$ cat src/rtl/eth_tx_frame_sequencer.sv
// eth_tx_frame_sequencer: emits preamble, SFD, 14-byte header and payload
// (optionally padded) one byte per out handshake, then holds an inter-frame gap.
// Ports: clk, rst_n; start/hdr request; pay_* payload in (valid/ready);
// out_* frame byte out (valid/ready) with crc_en/last flags; busy,
// frame_done, err_oversize status.
// Build option: define ETH_MIN_PAD_EN to pad short payloads to MIN_PAYLOAD.
module eth_tx_frame_sequencer #(
    parameter int PREAMBLE_BYTES = 7,
    parameter int IFG_BYTES      = 12,
    parameter int MAX_PAYLOAD    = 1500,
    parameter int MIN_PAYLOAD    = 46
) (
    input  logic         clk,
    input  logic         rst_n,
    input  logic         start,
    input  logic [111:0] hdr,
    input  logic [7:0]   pay_data,
    input  logic         pay_valid,
    input  logic         pay_last,
    output logic         pay_ready,
    output logic [7:0]   out_data,
    output logic         out_valid,
    input  logic         out_ready,
    output logic         out_crc_en,
    output logic         out_last,
    output logic         busy,
    output logic         frame_done,
    output logic         err_oversize
);

`ifdef ETH_MIN_PAD_EN
    typedef enum logic [2:0] {
        S_IDLE, S_PRE, S_SFD, S_HDR, S_PAY, S_PAD, S_DRAIN, S_GAP
    } state_t;
`else
    typedef enum logic [2:0] {
        S_IDLE, S_PRE, S_SFD, S_HDR, S_PAY, S_DRAIN, S_GAP
    } state_t;
`endif

    localparam logic [10:0] PRE_LAST = 11'(PREAMBLE_BYTES - 1);
    localparam logic [10:0] HDR_LAST = 11'd13;
    localparam logic [10:0] IFG_LAST = 11'(IFG_BYTES - 1);
    localparam logic [10:0] MAX_LAST = 11'(MAX_PAYLOAD - 1);
`ifdef ETH_MIN_PAD_EN
    localparam logic [10:0] MIN_LAST = 11'(MIN_PAYLOAD - 1);
`endif

    state_t         state_q, state_d;
    logic [10:0]    cnt_q, cnt_d;
    logic [10:0]    pay_cnt_q, pay_cnt_d;
    logic [111:0]   hdr_q, hdr_d;
    logic           hs;
    logic           at_max;
    logic           need_pad;

    assign hs     = out_valid && out_ready;
    assign at_max = (pay_cnt_q == MAX_LAST);
    assign busy   = (state_q != S_IDLE);

`ifdef ETH_MIN_PAD_EN
    // Count excludes the current byte, so "< MIN-1" means the total stays short.
    assign need_pad = pay_last && (pay_cnt_q < MIN_LAST);
`else
    assign need_pad = 1'b0;
`endif

    always_comb begin
        state_d      = state_q;
        cnt_d        = cnt_q;
        pay_cnt_d    = pay_cnt_q;
        hdr_d        = hdr_q;
        out_data     = 8'h00;
        out_valid    = 1'b0;
        out_crc_en   = 1'b0;
        out_last     = 1'b0;
        pay_ready    = 1'b0;
        frame_done   = 1'b0;
        err_oversize = 1'b0;
        unique case (state_q)
            S_IDLE: begin
                if (start) begin
                    hdr_d     = hdr;
                    cnt_d     = '0;
                    pay_cnt_d = '0;
                    state_d   = S_PRE;
                end
            end
            S_PRE: begin
                out_data  = 8'h55;
                out_valid = 1'b1;
                if (hs) begin
                    if (cnt_q == PRE_LAST) begin
                        cnt_d   = '0;
                        state_d = S_SFD;
                    end else begin
                        cnt_d = cnt_q + 11'd1;
                    end
                end
            end
            S_SFD: begin
                out_data  = 8'hD5;
                out_valid = 1'b1;
                if (hs) state_d = S_HDR;
            end
            S_HDR: begin
                out_data   = hdr_q[{cnt_q[3:0], 3'b000} +: 8];
                out_valid  = 1'b1;
                out_crc_en = 1'b1;
                if (hs) begin
                    if (cnt_q == HDR_LAST) begin
                        cnt_d   = '0;
                        state_d = S_PAY;
                    end else begin
                        cnt_d = cnt_q + 11'd1;
                    end
                end
            end
            S_PAY: begin
                out_data     = pay_data;
                out_valid    = pay_valid;
                out_crc_en   = 1'b1;
                pay_ready    = hs;
                out_last     = pay_valid && ((pay_last && !need_pad) || at_max);
                err_oversize = hs && at_max && !pay_last;
                if (hs) begin
                    pay_cnt_d = pay_cnt_q + 11'd1;
                    if (pay_last) begin
                        cnt_d = '0;
`ifdef ETH_MIN_PAD_EN
                        state_d = need_pad ? S_PAD : S_GAP;
`else
                        state_d = S_GAP;
`endif
                    end else if (at_max) begin
                        state_d = S_DRAIN;
                    end
                end
            end
`ifdef ETH_MIN_PAD_EN
            S_PAD: begin
                out_valid  = 1'b1;
                out_crc_en = 1'b1;
                out_last   = (pay_cnt_q == MIN_LAST);
                if (hs) begin
                    pay_cnt_d = pay_cnt_q + 11'd1;
                    if (pay_cnt_q == MIN_LAST) begin
                        cnt_d   = '0;
                        state_d = S_GAP;
                    end
                end
            end
`endif
            S_DRAIN: begin
                // Discard the rest of an oversize payload.
                pay_ready = 1'b1;
                if (pay_valid && pay_last) begin
                    cnt_d   = '0;
                    state_d = S_GAP;
                end
            end
            S_GAP: begin
                if (out_ready) begin
                    if (cnt_q == IFG_LAST) begin
                        frame_done = 1'b1;
                        state_d    = S_IDLE;
                    end else begin
                        cnt_d = cnt_q + 11'd1;
                    end
                end
            end
            default: state_d = S_IDLE;
        endcase
    end

    always_ff @(posedge clk or negedge rst_n) begin
        if (!rst_n) begin
            state_q   <= S_IDLE;
            cnt_q     <= '0;
            pay_cnt_q <= '0;
            hdr_q     <= '0;
        end else begin
            state_q   <= state_d;
            cnt_q     <= cnt_d;
            pay_cnt_q <= pay_cnt_d;
            hdr_q     <= hdr_d;
        end
    end

endmodule
$ cat config.mk
export PLATFORM = ihp-sg13g2
export DESIGN_NAME = eth_tx_frame_sequencer
export DESIGN_NICKNAME = d
export VERILOG_FILES = /design/src/rtl/eth_tx_frame_sequencer.sv
export SDC_FILE = /design/constraint.sdc
export NUM_CORES = 1
export LEC_CHECK = 0
export BUFFER_PORTS_ARGS = -buffer_cell sg13g2_buf_2
export CAP_MARGIN = 20
export CORE_MARGIN = 24
export CORE_UTILIZATION = 51
export DETAILED_ROUTE_END_ITERATION = 8
export PLACE_DENSITY_LB_ADDON = 0.1
export SLEW_MARGIN = 15
export SYNTH_ARGS = -nofsm -noshare
export SYNTH_HDL_FRONTEND = slang
export SYNTH_SLANG_ARGS = --single-unit
$ cat constraint.sdc
create_clock -name clk -period 1.6 [get_ports clk]
set_clock_uncertainty 0.05 [all_clocks]
set_input_delay 0.16 -clock clk [delete_from_list [all_inputs] [get_ports clk]]
set_output_delay 0.16 -clock clk [all_outputs]
set_load 0.05 [all_outputs]
==> flow_metrics.py, run 1 <==
metrics = {
    "critical_path": {
        "crit_chain": "buf_16, buf_16, buf_1, mux4_1, mux2_2, nand2_2, a22oi_1, buf_8",
        "arrival_ps": 1520,
        "start_kind": "flop",
        "path_class": "flop to output pin",
        "cp_slowest_cell": "mux4_1",
        "critical_path.max_stage_delay_ps": 230,
        "critPathCaptureType": "output pin",
        "cp.required_ps": 1390,
        "crit_fanout": 8,
        "crit_top_cell": "buf_16",
    },
    "logic_synthesis": {
        "synth_comb_area_leader": "multiplexers",
        "synth_area_leaders": "dfrbpq_1 (54%), mux2_1 (19%), mux4_1 (7.4%)",
        "synth_nets": 676,
        "synth-simple-area-share_pct": 8.376,
        "synth_compound_area_share_pct": 6.987,
        "synthTopCellsByCount": "dfrbpq_1 (137), mux2_1 (127), o21ai_1 (48)",
        "ys_ff_latch": 137,
        "ys_warn_count": 1,
        "synth_top_area_share_pct": 53.98,
        "synth_top_area_cell": "dfrbpq_1",
        "post_synth_xor_area_fraction_pct": 0.3502,
        "synthMuxAreaShare_pct": 25.89,
        "yosysMostFrequentCell": "dfrbpq_1",
        "synth_cell_types": 34,
        "synth.avg_cell_area_um2": 22.61,
        "synthFlopType": "dfrbpq_1",
        "syn_area_mm2": 0.01243,
        "ys_seq_area_share_pct": 53.98,
        "syn_inst": 550,
    },
    "finish": {
        "nets": 1058,
        "antenna_cells": 0,
        "drive_above_1_share_pct": 26.30,
        "syn2layout_area_growth_pct": 44.26,
    },
    "power_and_ir_drop": {
        "p_leak_nw": 545.3,
        "p_per_area_mw_per_mm2": 928.3,
        "power_mw": 16.65,
        "ir_drop_v": 0.009138,
    },
    "detailed_routing": {
        "ant_nets": 0,
        "viasPerCell": 6.170,
        "wl_per_cell_um": 31.68,
        "wl_um": 29750,
        "drt_iter0_drc": 421,
        "dr_total_vias": 5794,
        "drtPass1Iterations": 4,
        "drc_errors": 0,
    },
    "clock_network": {
        "clock_tree.buffer_depth": 3,
        "clk_pin_slew_ps": 30,
        "cts_tree": "done",
        "root_buffer": "buf_8",
        "cts_sinks": 137,
        "clock_latency_ps": 370,
        "htreeDepth": 5,
        "cts_buffers": 49,
    },
    "sta": {
        "period_share_pct": 108.0,
        "maxSlewViolCount": 0,
        "rsz0062_at_grt": "yes",
        "finalHoldViolations": 0,
        "max_slew.worst_pin.slew_ps": 276.4,
        "max_freq_mhz": 578.6,
        "post-route-worst-setup-slack_ps": -128.3,
        "finalSetupViolCount": 8,
        "hold_ws_ps": 50.54,
        "maxSlewHeadroom_pct": 88.97,
        "period_minus_slack_ps": 1728,
        "fanout_violations": 1,
    },
    "placement": {
        "routabilityCongestion": 0.5462,
        "pre_cts_ws_ps": 113.2,
        "io_buffers": 140,
        "dpl.hpwl_um": 20780,
    },
    "floorplanning": {
        "tap_cells": 0,
        "die_h_um": 204.1,
        "core_area_mm2": 0.02359,
        "num_rows": 40,
        "dieArea_mm2": 0.04167,
        "ioPinCount": 141,
        "initial_core_util_pct": 52.72,
        "die_w_um": 204.1,
    },
    "outcome": {
        "violations": "max-fanout violations, negative setup slack",
        "outcome": "finished with violations",
    },
    "global_routing": {
        "grt_use_total_pct": 9.548,
        "grt_pass1_vias": 6225,
        "grt_max_degree": 17,
        "gr-total-overflow": 0,
        "grt_pass1_wl_um": 44890,
        "antenna_found_initial": 0,
    },
    "run": {
        "drv_cap": 0,
    },
    "hold_path": {
        "timing.hold.worst.class": "input pin to flop",
    },
}
-- cell families (layout without fill, tap and decap cells) --
group | after synthesis | after routing
buf+inv | 56 | 445
mux | 151 | 151
xor+xnor | 3 | 3
compound gates | 89 | 89
flops | 137 | 137
simple gates | 114 | 114
-- routing by layer --
metal   track usage [%]  vias to the layer above  routed length, µm
Metal1                -                     2910                  -
Metal2            24.08                     2759              15980
Metal3            15.00                      125              12690
Metal4          0.08418                        0               1076
Metal5                0                        -                  0
-- worst max-delay path, delay by kind of cell, from the launching register on --
kind / cells / cell delay [ps]
AOI/OAI and AO/OA: 1 / 100
muxes: 2 / 390
and+or+nand+nor: 1 / 50
DFF: 1 / 220
buffers and inverters: 4 / 390
-- power by group --
group	internal [mW]	total, mW	switching [mW]
Clock	2.98	4.23	1.25
Combinational	2.90	5.09	2.18
Sequential	6.72	7.34	0.619
-- path summary, 6_finish.rpt --
path	start	end	slack [ps]	cells after the start
worst min-delay path	pay_last	state_q[0]	50	4
max in group asynchronous	rst_n	hdr_q[66]	800	5
min in group asynchronous	rst_n	hdr_q[67]	110	2
worst max-delay path	cnt_q[0]	out_data[4]	-130	8
worst min register to register	pay_cnt_q[5]	pay_cnt_q[5]	250	2
worst max register to register	cnt_q[7]	state_q[1]	100	8
-- state kept, by name, summed over array words and instances (netlist names) --
name / flops
cnt_q: 11
hdr_q: 112
pay_cnt_q: 11
state_q: 3
-- cell type report --
type                    instances  area (µm²)
clock inverters                 9       48.99
inverters                      16       94.35
repair buffers                371        4345
fillers                       866        5650
multi-input cells             357        5215
flip-flops and latches        137        6730
clock buffers                  49        1504
-- cells in the final DEF (no fill, tap or decap), types with 3 or more instances in the layout --
cell	netlist	layout
inv_2	0	4
a21o_1	4	3
mux4_1	24	24
mux2_1	127	126
dfrbpq_1	137	127
buf_4	1	12
nand2_2	0	3
nand4_1	6	6
dfrbpq_2	0	10
nand3b_1	3	3
o21ai_1	48	48
and2_1	7	6
a22oi_1	11	11
a21oi_1	21	20
or4_1	3	3
inv_1	16	21
nand3_1	6	6
buf_8	8	44
and4_1	3	3
nand2b_1	12	11
a221oi_1	5	5
nor2_1	22	21
nor3_2	2	3
buf_16	0	19
nand2_1	31	28
buf_1	12	92
nor4_1	3	3
buf_2	19	141
dlygate4sd3_1	0	112
nor3_1	5	4
-- per-stage QoR --
stage | cell area, µm² | utilization (%) | setup TNS (ps) | std cells
after floorplan | 12430 | - | 0 | 550
after global placement | 14020 | 59.45 | 0 | 740
after detailed placement | 14030 | 59.48 | 0 | 741
after CTS | 17790 | 75.42 | -765.2 | 932
after global routing | 17940 | 76.05 | -1490 | 939
final | 17940 | 76.05 | -689.6 | 939
-- timing repair --
item	4_1_cts	5_1_grt
pin swaps	5	14
hold endpoints to repair	112	0
setup buffers	21	13
endpoints found under the setup margin	12	16
resized for setup	38	24
hold buffers	112	0
(Power assumes the default switching activity.)
==> run 2: changes to the inputs <==
- REMOVE_ABC_BUFFERS: not set -> 1
- clock period: 1.6 -> 1.5 ns (I/O delays scaled with it)
==> flow_metrics.py, run 2 (synthesis gave the netlist of run 1 again) <==
metrics = {
    "finish": {
        "drive_above_1_share_pct": 29.68,
        "largest_reg_flops": 112,
        "largest-register": "hdr_q",
        "final_util_pct": 77.78,
        "reg.largest.list": "hdr_q x112, cnt_q x11, pay_cnt_q x11",
        "syn2layout_area_growth_pct": 47.56,
        "finalInstanceArea_mm2": 0.01835,
        "mostFrequentLayoutCell": "buf_2",
        "nets": 1069,
        "antenna_cells": 0,
        "final_cell_mix": "buf_2 (144), mux2_1 (127), dfrbpq_1 (123)",
    },
    "clock_network": {
        "htreeDepth": 5,
        "cts_tree": "done",
        "clk_pin_slew_ps": 20,
        "clock_latency_ps": 370,
        "cts_sinks": 137,
        "clock_tree.buffer_depth": 3,
        "root_buffer": "buf_8",
        "cts_buffers": 49,
    },
    "placement": {
        "routabilityCongestion": 0.5584,
        "pre_cts_ws_ps": 53.04,
        "dpl.hpwl_um": 20100,
        "dpl_cell_area_mm2": 0.01415,
        "io_buffers": 140,
    },
    "sta": {
        "maxSlewHeadroom_pct": 89.69,
        "max_slew.worst_pin.slew_ps": 258.4,
        "finalSetupViolCount": 10,
        "fanout_violations": 1,
        "period_share_pct": 112.7,
        "rsz0062_at_grt": "yes",
        "maxSlewViolCount": 0,
        "finalHoldViolations": 0,
        "post-route-worst-setup-slack_ps": -191.1,
        "max_freq_mhz": 591.3,
        "hold_ws_ps": 67.50,
        "period_minus_slack_ps": 1691,
    },
    "outcome": {
        "violations": "max-fanout violations, negative setup slack",
        "outcome": "finished with violations",
    },
    "critical_path": {
        "arrival_ps": 1490,
        "cp_top_family": "compound AO/OA/AOI/OAI gates",
        "cp.required_ps": 1300,
        "path_buf_inv": 3,
        "crit_fanout": 6,
        "critical_path.max_stage_delay_ps": 240,
        "start_kind": "flop",
        "cp_slowest_cell": "mux4_1",
        "critPathCaptureType": "output pin",
        "path_class": "flop to output pin",
        "crit_chain": "buf_16, buf_16, mux4_1, a22oi_1, a21oi_1, o21ai_1, o21ai_1, buf_4",
    },
    "detailed_routing": {
        "drtPass1Iterations": 4,
        "wl_per_cell_um": 29.63,
        "ant_nets": 0,
        "viasPerCell": 6.008,
        "drt_iter0_drc": 318,
        "dr_total_vias": 5708,
        "wl_um": 28150,
        "drc_errors": 0,
    },
    "global_routing": {
        "globalRoutemetal3Util_pct": 13.74,
        "gr-total-overflow": 0,
        "use_metal2_pct": 23.15,
        "grt_use_total_pct": 8.980,
        "metal4_usage_pct": 0.04209,
        "grt_pass1_wl_um": 42650,
        "antenna_found_initial": 0,
        "grt_pass1_vias": 6118,
        "grt_max_degree": 17,
        "grt.busiest_layer": "Metal2",
    },
    "floorplanning": {
        "dieArea_mm2": 0.04167,
        "core_area_mm2": 0.02359,
        "num_rows": 40,
        "ioPinCount": 141,
        "tap_cells": 0,
        "die_w_um": 204.1,
        "initial_core_util_pct": 52.72,
        "die_h_um": 204.1,
    },
    "power_and_ir_drop": {
        "power_mw": 18.17,
        "p_per_area_mw_per_mm2": 990.3,
        "p_leak_nw": 534.4,
        "ir_drop_v": 0.02096,
    },
    "run": {
        "drv_cap": 0,
    },
    "hold_path": {
        "timing.hold.worst.class": "input pin to flop",
    },
}
==> run 2: worst paths after layout <==
| kind | start | endpoint | slack (ps) | cells after the start |
|---|---|---|---|---|
| worst max-delay path | cnt_q[0] | out_data[5] | -190 | 8 |
| worst min-delay path | pay_last | state_q[0] | 70 | 4 |
| worst max register to register | cnt_q[0] | state_q[1] | 0 | 9 |
| worst min register to register | pay_cnt_q[8] | pay_cnt_q[8] | 260 | 1 |
| max in group asynchronous | rst_n | state_q[1] | 880 | 3 |
| min in group asynchronous | rst_n | hdr_q[61] | 140 | 2 |
==> run 2: where the power goes <==
part | switching (mW) | internal [mW]
Combinational | 2.40 | 3.50
Sequential | 0.612 | 7.17
Clock | 1.31 | 3.17
Total | 4.32 | 13.8
==> run 2: cell type report <==
type / count / area, µm²
inverter: 16 / 99.79
clock buffer: 49 / 1504
sequential: 137 / 6737
fill: 843 / 5240
timing repair buffer: 382 / 4685
multi-input combinational: 357 / 5273
clock inverter: 9 / 48.99
==> run 2: timing repair <==
| item | 4_1_cts | 5_1_grt |
|---|---|---|
| resized for setup | 62 | 29 |
| setup endpoints to repair | 14 | 68 |
| setup buffers | 28 | 12 |
| hold buffers | 112 | 0 |
| pin swaps | 15 | 16 |
| hold endpoints to repair | 112 | 0 |
==> run 2: stage by stage <==
| stage | std cells | TNS, ps |
|---|---|---|
| after floorplan | 510 | -169680 |
| after global placement | 744 | 0 |
| after detailed placement | 744 | 0 |
| after CTS | 942 | -1463 |
| after global routing | 950 | -2816 |
| final | 950 | -1272 |
==> run 2: routing by layer <==
layer / routed length, µm / part of all wire (%)
Metal4: 430 / 1.5
Metal5: 0 / 0
Metal3: 11930 / 42
Metal2: 15790 / 56
==> run 2: worst reg2reg max path, stage by stage, from the launching register on <==
cell and delay (ps):
dfrbpq_2 230, buf_1 90, and2_1 100, nand4_1 190, buf_1 130, a221oi_1 170, nand4_1 140, buf_2 130
o21ai_1 90, nand2b_1 60
==> run 3: changes to the inputs <==
- CORE_ASPECT_RATIO: not set -> 0.7
==> flow_metrics.py, run 3 (synthesis gave the netlist of run 1 again) <==
metrics = {
    "floorplanning": {
        "ioPinCount": 141,
        "dieArea_mm2": 0.04191,
        "initial_core_util_pct": 53.52,
        "die_w_um": 234.6,
        "num_rows": 33,
        "die_h_um": 178.6,
        "core_area_mm2": 0.02323,
        "tap_cells": 0,
    },
    "finish": {
        "fill_cells": 869,
        "drive_above_1_share_pct": 27.43,
        "multi_input_area_mm2": 0.005231,
        "largest_reg_flops": 112,
        "antenna_cells": 0,
        "final_cell_mix": "buf_2 (148), dfrbpq_1 (130), mux2_1 (127)",
        "reg.largest.list": "hdr_q x112, cnt_q x11, pay_cnt_q x11",
        "final-seq-area_mm2": 0.006724,
        "syn2layout_area_growth_pct": 45.78,
        "nets": 1067,
        "largest-register": "hdr_q",
        "mostFrequentLayoutCell": "buf_2",
        "final_util_pct": 78.02,
    },
    "power_and_ir_drop": {
        "power_frac_seq_pct": 43.6,
        "p_leak_nw": 509.6,
        "ir_drop_v": 0.01833,
        "intPower_mw": 13.56,
        "comb_power_share_pct": 31.2,
        "swShare_pct": 24.36,
        "clkPwrFrac_pct": 25.2,
        "switching_power_mw": 4.367,
        "p_per_area_mw_per_mm2": 988.9,
    },
    "global_routing": {
        "grt_use_total_pct": 9.582,
        "gr-total-overflow": 0,
        "grt_pass1_vias": 6158,
        "antenna_found_initial": 0,
        "grt_max_degree": 17,
        "grt_pass1_wl_um": 45330,
    },
    "critical_path": {
        "crit_top_cell": "o21ai_1",
        "cp.required_ps": 1300,
        "critPathCaptureType": "output pin",
        "arrival_ps": 1490,
        "crit_chain": "buf_8, buf_16, mux4_1, a22oi_1, a21oi_2, o21ai_1, o21ai_1, buf_4",
        "cp_slowest_cell": "mux4_1",
        "path_class": "flop to output pin",
        "start_kind": "flop",
        "crit_fanout": 8,
        "critical_path.max_stage_delay_ps": 230,
        "cp_top_family": "compound AO/OA/AOI/OAI gates",
        "path_buf_inv": 3,
    },
    "detailed_routing": {
        "drt_iter0_drc": 275,
        "wl_per_cell_um": 31.65,
        "dr_total_vias": 5665,
        "drtPass1Iterations": 4,
        "drc_errors": 0,
        "ant_nets": 0,
        "wl_um": 30000,
        "viasPerCell": 5.976,
    },
    "hold_path": {
        "timing.hold.worst.class": "input pin to flop",
    },
    "sta": {
        "max_freq_mhz": 592.1,
        "max_slew.worst_pin.slew_ps": 268.4,
        "maxSlewViolCount": 0,
        "finalSetupViolCount": 10,
        "period_share_pct": 112.6,
        "period_minus_slack_ps": 1689,
        "finalHoldViolations": 0,
        "rsz0062_at_grt": "yes",
        "maxSlewHeadroom_pct": 89.30,
        "finalSetupTns_ps": -1218,
        "fanout_violations": 1,
        "post-route-worst-setup-slack_ps": -188.8,
    },
    "clock_network": {
        "cts_buffers": 49,
        "cts_tree": "done",
        "clock_latency_ps": 370,
        "cts_sinks": 137,
        "root_buffer": "buf_8",
        "clock_tree.buffer_depth": 3,
        "clk_pin_slew_ps": 30,
        "htreeDepth": 5,
    },
    "placement": {
        "io_buffers": 140,
        "pre_cts_ws_ps": 1.976,
        "routabilityCongestion": 0.5877,
        "dpl.hpwl_um": 21190,
    },
    "run": {
        "drv_cap": 0,
    },
    "outcome": {
        "outcome": "finished with violations",
        "violations": "max-fanout violations, negative setup slack",
    },
}
run 3: path summary, 6_finish.rpt:
path                               from           end  slack [ps]  depth (start not counted)
setup reg to reg               cnt_q[0]    state_q[1]           0                          9
setup / recovery               cnt_q[0]   out_data[3]        -190                          8
min in group asynchronous         rst_n    hdr_q[107]          70                          2
max in group asynchronous         rst_n     hdr_q[55]         820                          4
hold reg to reg            pay_cnt_q[5]  pay_cnt_q[5]         260                          2
hold / removal                 pay_last    state_q[0]          30                          4
run 3: final cells by class:
cell class                      count  area share [%]
Clock buffer                       49           8.298
Sequential cell                   137           37.10
Multi-Input combinational cell    357           28.86
Timing Repair Buffer              380           24.94
Clock inverter                      9          0.2703
Inverter                           16          0.5305
run 3: power by group through the flow:
stage                     clock [mW]  combinational, mW  sequential [mW]
final                           4.51               5.59             7.82
after global routing            4.72               5.96             7.96
after CTS                       4.53               5.43             7.80
after detailed placement           0               4.83             7.81
after global placement             0               4.72             7.80
after floorplan                    0               3.89             7.71
run 3: stage by stage:
step,power (mW),instance area [µm²],cells,hold slack [ps]
global placement,12.52,14110,748,237.5
CTS,17.75,18020,946,22.98
floorplan,11.60,11970,510,197.0
detailed placement,12.64,14110,748,241.0
global route,18.64,18130,948,31.41
finish,17.92,18130,948,30.32
run 3: worst min-delay path, delay by kind of cell:
| family | cells | cell delay [ps] |
|---|---|---|
| AOI/OAI and AO/OA | 2 | 120 |
| and+or+nand+nor | 1 | 50 |
| buffers and inverters | 1 | 90 |
run 3: metal layers:
| metal | up-vias | wire [µm] | global-route usage [%] |
|---|---|---|---|
| Metal5 | - | 3 | 0 |
| Metal3 | 86 | 12480 | 14.49 |
| Metal1 | 2936 | - | - |
| Metal4 | 2 | 491 | 0.2550 |
| Metal2 | 2641 | 17030 | 24.83 |
run 3: what timing repair did:
action	CTS	global route
setup endpoints to repair	13	39
pin swaps	9	10
endpoints found under the hold margin	112	0
hold buffers	112	0
setup buffers	29	6
resized for setup	51	20
gates cloned	0	0
